`src/rtl/kmeans_centroid_update_k3_d4.sv`:
```
// kmeans_centroid_update_k3_d4: accumulates classified points into per-centroid
// per-dimension sums and counts, then divides sum/count and streams 12 results.
// Ports: clk, rst (async active-high); start, in_valid, in_last,
//   input_data0..3, selected_centroid (point in); out_valid/out_ready handshake
//   with out_centroid, out_dim, out_data, out_empty; busy, done, acc_overflow.
module kmeans_centroid_update_k3_d4 #(
    parameter int input_data_width = 16,
    parameter int acc_width        = 32,
    parameter int cnt_width        = 16
) (
    input  logic                        clk,
    input  logic                        rst,
    input  logic                        start,
    input  logic                        in_valid,
    input  logic                        in_last,
    input  logic [input_data_width-1:0] input_data0,
    input  logic [input_data_width-1:0] input_data1,
    input  logic [input_data_width-1:0] input_data2,
    input  logic [input_data_width-1:0] input_data3,
    input  logic [1:0]                  selected_centroid,
    output logic                        out_valid,
    input  logic                        out_ready,
    output logic [1:0]                  out_centroid,
    output logic [1:0]                  out_dim,
    output logic [input_data_width-1:0] out_data,
    output logic                        out_empty,
    output logic                        busy,
    output logic                        done,
    output logic                        acc_overflow
);
    localparam int SW = $clog2(acc_width + 1);

    typedef enum logic [1:0] {IDLE, ACCUM, DIV, OUT} state_t;
    state_t r_state, w_next;

    logic [acc_width-1:0] r_sum [3][4];
    logic [cnt_width-1:0] r_cnt [3];
    logic                 r_ovf;
    logic                 r_done;
    logic                 r_empty;
    logic [1:0]           r_k;
    logic [1:0]           r_d;
    logic [SW-1:0]        r_step;
    logic [acc_width-1:0] r_rem;
    logic [acc_width-1:0] r_quo;
    logic [cnt_width-1:0] r_dvs;

    logic [input_data_width-1:0] w_in [4];
    logic [acc_width-1:0]        w_sel_sum [4];
    logic [cnt_width-1:0]        w_sel_cnt;
    logic [acc_width:0]          w_add [4];
    logic [cnt_width:0]          w_inc;
    logic                        w_carry;
    logic                        w_hit;
    logic                        w_clear;
    logic [acc_width-1:0]        w_div_sum;
    logic [cnt_width-1:0]        w_div_cnt;
    logic [acc_width:0]          w_shift;
    logic [acc_width:0]          w_diff;
    logic                        w_neg;
    logic                        w_last_pair;

    assign w_in[0] = input_data0;
    assign w_in[1] = input_data1;
    assign w_in[2] = input_data2;
    assign w_in[3] = input_data3;

    // selected_centroid == 3 is a dropped point
    assign w_hit   = in_valid && (selected_centroid != 2'd3);
    assign w_clear = start && (r_state == IDLE || r_state == ACCUM);

    always_comb begin
        w_sel_cnt = r_cnt[2];
        for (int d = 0; d < 4; d++) w_sel_sum[d] = r_sum[2][d];
        for (int k = 0; k < 2; k++) begin
            if (selected_centroid == 2'(k)) begin
                w_sel_cnt = r_cnt[k];
                for (int d = 0; d < 4; d++) w_sel_sum[d] = r_sum[k][d];
            end
        end
    end

    always_comb begin
        w_carry = 1'b0;
        for (int d = 0; d < 4; d++) begin
            w_add[d] = {1'b0, w_sel_sum[d]} + (acc_width + 1)'(w_in[d]);
            w_carry  = w_carry | w_add[d][acc_width];
        end
        w_inc   = {1'b0, w_sel_cnt} + (cnt_width + 1)'(1);
        w_carry = w_carry | w_inc[cnt_width];
    end

    always_comb begin
        w_div_sum = r_sum[2][r_d];
        w_div_cnt = r_cnt[2];
        for (int k = 0; k < 2; k++) begin
            if (r_k == 2'(k)) begin
                w_div_sum = r_sum[k][r_d];
                w_div_cnt = r_cnt[k];
            end
        end
    end

    // restoring step: shift next dividend bit into the partial remainder
    assign w_shift = {r_rem, r_quo[acc_width-1]};
    assign w_diff  = w_shift - (acc_width + 1)'(r_dvs);
    assign w_neg   = w_diff[acc_width];

    assign w_last_pair = (r_k == 2'd2) && (r_d == 2'd3);

    always_ff @(posedge clk or posedge rst) begin
        if (rst) r_state <= IDLE;
        else     r_state <= w_next;
    end

    always_comb begin
        w_next = r_state;
        unique case (r_state)
            IDLE:  if (start) w_next = ACCUM;
            ACCUM: if (!start && in_valid && in_last) w_next = DIV;
            DIV: begin
                if ((r_step == SW'(1) && r_empty) ||
                    r_step == SW'(acc_width))
                    w_next = OUT;
            end
            OUT: begin
                if (out_ready) w_next = w_last_pair ? IDLE : DIV;
            end
            default: w_next = IDLE;
        endcase
    end

    always_ff @(posedge clk or posedge rst) begin
        if (rst) begin
            for (int k = 0; k < 3; k++) begin
                r_cnt[k] <= '0;
                for (int d = 0; d < 4; d++) r_sum[k][d] <= '0;
            end
            r_ovf <= 1'b0;
        end else if (w_clear) begin
            for (int k = 0; k < 3; k++) begin
                r_cnt[k] <= '0;
                for (int d = 0; d < 4; d++) r_sum[k][d] <= '0;
            end
            r_ovf <= 1'b0;
        end else if (r_state == ACCUM && w_hit) begin
            for (int k = 0; k < 3; k++) begin
                if (selected_centroid == 2'(k)) begin
                    r_cnt[k] <= w_inc[cnt_width-1:0];
                    for (int d = 0; d < 4; d++)
                        r_sum[k][d] <= w_add[d][acc_width-1:0];
                end
            end
            if (w_carry) r_ovf <= 1'b1;
        end
    end

    always_ff @(posedge clk or posedge rst) begin
        if (rst) begin
            r_rem   <= '0;
            r_quo   <= '0;
            r_dvs   <= '0;
            r_empty <= 1'b0;
            r_step  <= '0;
            r_k     <= '0;
            r_d     <= '0;
            r_done  <= 1'b0;
        end else begin
            r_done <= 1'b0;
            unique case (r_state)
                ACCUM: begin
                    if (!start && in_valid && in_last) begin
                        r_k    <= '0;
                        r_d    <= '0;
                        r_step <= '0;
                    end
                end
                DIV: begin
                    r_step <= r_step + SW'(1);
                    if (r_step == '0) begin
                        // load cycle; an empty cluster yields a forced 0
                        r_rem   <= '0;
                        r_dvs   <= w_div_cnt;
                        r_empty <= (w_div_cnt == '0);
                        r_quo   <= (w_div_cnt == '0) ? '0 : w_div_sum;
                    end else if (!r_empty) begin
                        r_rem <= w_neg ? w_shift[acc_width-1:0]
                                       : w_diff[acc_width-1:0];
                        r_quo <= {r_quo[acc_width-2:0], ~w_neg};
                    end
                end
                OUT: begin
                    if (out_ready) begin
                        r_step <= '0;
                        if (r_d == 2'd3) begin
                            r_d <= '0;
                            if (r_k == 2'd2) begin
                                r_k    <= '0;
                                r_done <= 1'b1;
                            end else begin
                                r_k <= r_k + 2'd1;
                            end
                        end else begin
                            r_d <= r_d + 2'd1;
                        end
                    end
                end
                default: ;
            endcase
        end
    end

    assign out_valid    = (r_state == OUT);
    assign busy         = (r_state != IDLE);
    assign done         = r_done;
    assign acc_overflow = r_ovf;
    assign out_centroid = r_k;
    assign out_dim      = r_d;
    assign out_data     = out_valid ? r_quo[input_data_width-1:0] : '0;
    assign out_empty    = out_valid && r_empty;
endmodule

```
`config.mk`:
```
export PLATFORM = ihp-sg13g2
export DESIGN_NAME = kmeans_centroid_update_k3_d4
export DESIGN_NICKNAME = d
export VERILOG_FILES = /design/src/rtl/kmeans_centroid_update_k3_d4.sv
export SDC_FILE = /design/constraint.sdc
export NUM_CORES = 2
export LEC_CHECK = 0
export BUFFER_PORTS_ARGS = -buffer_cell sg13g2_buf_2
export CELL_PAD_IN_SITES_DETAIL_PLACEMENT = 2
export CELL_PAD_IN_SITES_GLOBAL_PLACEMENT = 2
export CORE_ASPECT_RATIO = 0.8
export CORE_UTILIZATION = 39
export DETAILED_ROUTE_END_ITERATION = 8
export PLACE_DENSITY = 0.79
export SKIP_LAST_GASP = 1
export SLEW_MARGIN = 40
export SYNTH_ARGS = -nofsm -noshare
export SYNTH_HDL_FRONTEND = slang
export SYNTH_SLANG_ARGS = --single-unit
```
`constraint.sdc`:
```
create_clock -name clk -period 10.45 [get_ports clk]
set_clock_uncertainty 0.15 [all_clocks]
set_input_delay 0.5225 -clock clk [delete_from_list [all_inputs] [get_ports clk]]
set_output_delay 0.5225 -clock clk [all_outputs]
set_load 0.03 [all_outputs]
```
==> impl_metrics.py <==
metrics = {
    "worst_setup_path": {
        "endpoint": "r_sum[215]",
        "regToRegEndpoint": "r_sum[319]",
        "criticalPathCategory": "in -> reg",
        "crit_arrival_ns": 5.89,
        "cp-end-kind": "flop",
        "reg2reg_from": "r_sum[163]",
        "r2r_slack_ns": 6.11,
        "setup.worst_path.start_class": "input port",
        "critPathRequiredTime_ns": 10.51,
        "crit_start": "selected_centroid[0]",
        "cp_max_fo": 8,
        "rr_worst_depth": 13,
    },
    "route": {
        "dr.max_layer_used": "Metal5",
        "viasPerCell": 7.02,
        "drt_drc_violations_left": 0,
        "drtPass1Iterations": 5,
        "routed_wl_um": 171000,
        "wire_per_inst_um": 39.3,
        "vias": 30600,
        "wl_metal3_um": 82500,
        "wl_metal2_um": 85500,
        "metal4_wirelength_um": 3100,
        "ant_nets": 0,
        "first_iter_violations": 1537,
    },
    "cells_and_area": {
        "syn_to_final_growth_pct": 6.20,
        "antenna_cells": 0,
        "layout-drive-gt1-share_pct": 5.10,
        "fin_cells": 4356,
        "final_nets": 4415,
    },
    "floorplanning": {
        "die_h_um": 399,
        "io_pins": 97,
        "die_w_um": 490,
        "taps": 0,
        "num_rows": 95,
        "start_util_pct": 39.6,
        "die_area_mm2": 0.195,
        "core_mm2": 0.163,
    },
    "clocking": {
        "postCtsSetupBuffers": 0,
        "clk_pin_slew_worst_paths_ns": 0.03,
        "clock_latency_ns": 0.35,
        "clk_root_buffer_cell": "buf_16",
        "cts_resized": 0,
        "cts.path.max_buffers": 3,
        "cts_inserted_buffers": 83,
        "cts_sinks": 527,
        "cts_tree": "built",
        "htreeDepth": 4,
        "ctsHoldBuffers": 0,
    },
    "power_and_ir_drop": {
        "ir_drop_mv": 2.38,
        "p_leak_nw": 6190,
        "power_density_mw_per_mm2": 112,
    },
    "synth": {
        "synthTopCellsByCount": "dfrbpq_1, nand2_1, o21ai_1, a21oi_1, nor2_1",
        "synth_area_leader_cell": "dfrbpq_1",
        "synth_area_mm2": 0.0646,
        "synth_warnings": 1,
        "yosysSeqAreaShare_pct": 40.0,
        "synth.avg_cell_area_um2": 15.4,
        "synthTopCellsByArea": "dfrbpq_1, o21ai_1, mux2_1, mux4_1, a21oi_1",
        "synth_nets": 4251,
        "synth_flop_cell": "dfrbpq_1",
        "yosys.cell_count.top_type": "dfrbpq_1",
        "synth_seq_cells": 527,
        "syn_inst": 4179,
        "synth_top_area_share_pct": 40.0,
        "synth_cell_type_count": 38,
    },
    "placed_design": {
        "gp_congestion": 0.474,
        "io_buffers": 96,
        "dp_cells": 4258,
        "dp_hpwl_um": 134000,
    },
    "outcome": {
        "violations": "fanout limit",
        "status": "finished, violations left",
    },
    "hold_path": {
        "hold_path_class": "reg -> reg",
    },
    "timing": {
        "drv_fanout": 1,
        "relSlewSlack_pct": 60.9,
        "tightest_slew_ns": 0.979,
        "setup_violations": 0,
        "final_max_slew_viol_count": 0,
        "final.min_clock_period_ns": 5.83,
        "fin_tns_setup_ns": 0,
        "finalHoldViolations": 0,
        "max_freq_mhz": 172,
        "finalCritPeriodShare_pct": 55.7,
        "rsz0062_at_grt": "no",
    },
    "global_route": {
        "grt_pass1_wl_um": 259000,
        "grt_max_degree": 17,
        "antenna_found_initial": 0,
        "gr-total-overflow": 0,
        "grt_pass1_vias": 33400,
        "grt_usage_pct": 11.2,
    },
    "flow_run": {
        "cap_violations": 0,
    },
}
## through the flow
stage / setup WS (ns) / utilization [%] / hold WS (ns) / instance area (µm²) / power [mW]
2_1_floorplan: 0.722 / - / 0.113 / 64600 / 5.12
3_3_place_gp: 4.35 / 39.3 / 0.122 / 64200 / 5.54
3_5_place_dp: 4.30 / 39.3 / 0.127 / 64200 / 5.61
4_1_cts: 4.67 / 42.0 / 0.134 / 68600 / 7.65
5_1_grt: 4.23 / 42.0 / 0.157 / 68600 / 7.95
6_report: 4.62 / 42.0 / 0.136 / 68600 / 7.67
## layout make-up
cell class | count | area (µm²)
Fill cell | 10700 | 94700
Multi-Input combinational cell | 3089 | 33600
Sequential cell | 527 | 25800
Clock buffer | 97 | 4400
Timing Repair Buffer | 569 | 4300
Inverter | 73 | 403
Clock inverter | 1 | 5.44
## worst max-delay path, cell delays in order
cell      delay [ns]
buf_2           0.12
buf_1           0.23
buf_1           0.24
buf_1           0.29
buf_1           0.23
buf_1           0.25
buf_1           0.27
buf_1           0.31
buf_1           0.23
buf_1           0.26
buf_1           0.24
mux2_1          0.21
mux2_1          0.16
and2_1          0.10
a21oi_1         0.07
nor2_1          0.05
nor2_1          0.06
a22oi_1         0.21
a221oi_1        0.87
nor2_1          0.53
nand2_1         0.14
xor2_1          0.18
a21oi_1         0.09
## logic make-up after synthesis
family          synth area share [%]
flops                           40.0
simple gates                    20.5
mux                             11.5
compound gates                  14.3
buf+inv                         7.91
xor+xnor                        5.78
## report_power, final
group	switching, mW	internal [mW]
logic	1.19	0.945
clock network	0.688	1.35
registers	0.241	3.25
total	2.12	5.54
## worst min path at each step
| stage | from | to | slack, ns | cells after the start |
|---|---|---|---|---|
| 6_report | r_quo[25] | r_quo[25] | 0.14 | 2 |
| 3_3_place_gp | r_quo[26] | r_quo[26] | 0.12 | 2 |
| 3_5_place_dp | r_quo[26] | r_quo[26] | 0.13 | 2 |
| 2_1_floorplan | r_dvs[9] | r_dvs[9] | 0.11 | 2 |
| 4_1_cts | r_quo[26] | r_quo[26] | 0.13 | 2 |
| 5_1_grt | r_quo[26] | r_quo[26] | 0.16 | 2 |
## placed cells by master, fill, tap and decap left out, types with 9 or more instances in the layout
| master | netlist | layout |
|---|---|---|
| nor2b_1 | 103 | 103 |
| inv_1 | 72 | 73 |
| xnor2_1 | 193 | 193 |
| mux2_1 | 205 | 205 |
| nand4_1 | 47 | 47 |
| dfrbpq_1 | 527 | 527 |
| nand3_1 | 133 | 133 |
| nor4_2 | 12 | 12 |
| xor2_1 | 64 | 64 |
| nor3_1 | 78 | 78 |
| buf_1 | 338 | 473 |
| nand2b_1 | 117 | 117 |
| mux4_1 | 96 | 96 |
| or2_1 | 32 | 32 |
| buf_2 | 84 | 96 |
| and4_1 | 9 | 9 |
| or3_1 | 20 | 20 |
| a22oi_1 | 73 | 73 |
| nand2_1 | 462 | 462 |
| buf_16 | 6 | 97 |
| nor4_1 | 47 | 47 |
| a21o_1 | 28 | 28 |
| a21oi_1 | 394 | 394 |
| or4_1 | 23 | 23 |
| and2_1 | 81 | 81 |
| o21ai_1 | 443 | 443 |
| nor2_1 | 375 | 375 |
| a221oi_1 | 29 | 29 |
## registers in the layout, indices dropped and copies added, names as in the netlist
name	flops
done	1
r_step	6
r_state	2
acc_overflow	1
out_dim	2
r_cnt	48
r_dvs	16
r_quo	32
out_centroid	2
r_rem	32
r_sum	384
r_empty	1
## metal layers
metal / track usage, % / up-vias
Metal3: 19.3 / 392
Metal1: - / 15200
Metal5: 0 / -
Metal4: 0.0935 / 19
Metal2: 25.9 / 15000
Note: power is estimated with default switching activity, not from simulation.
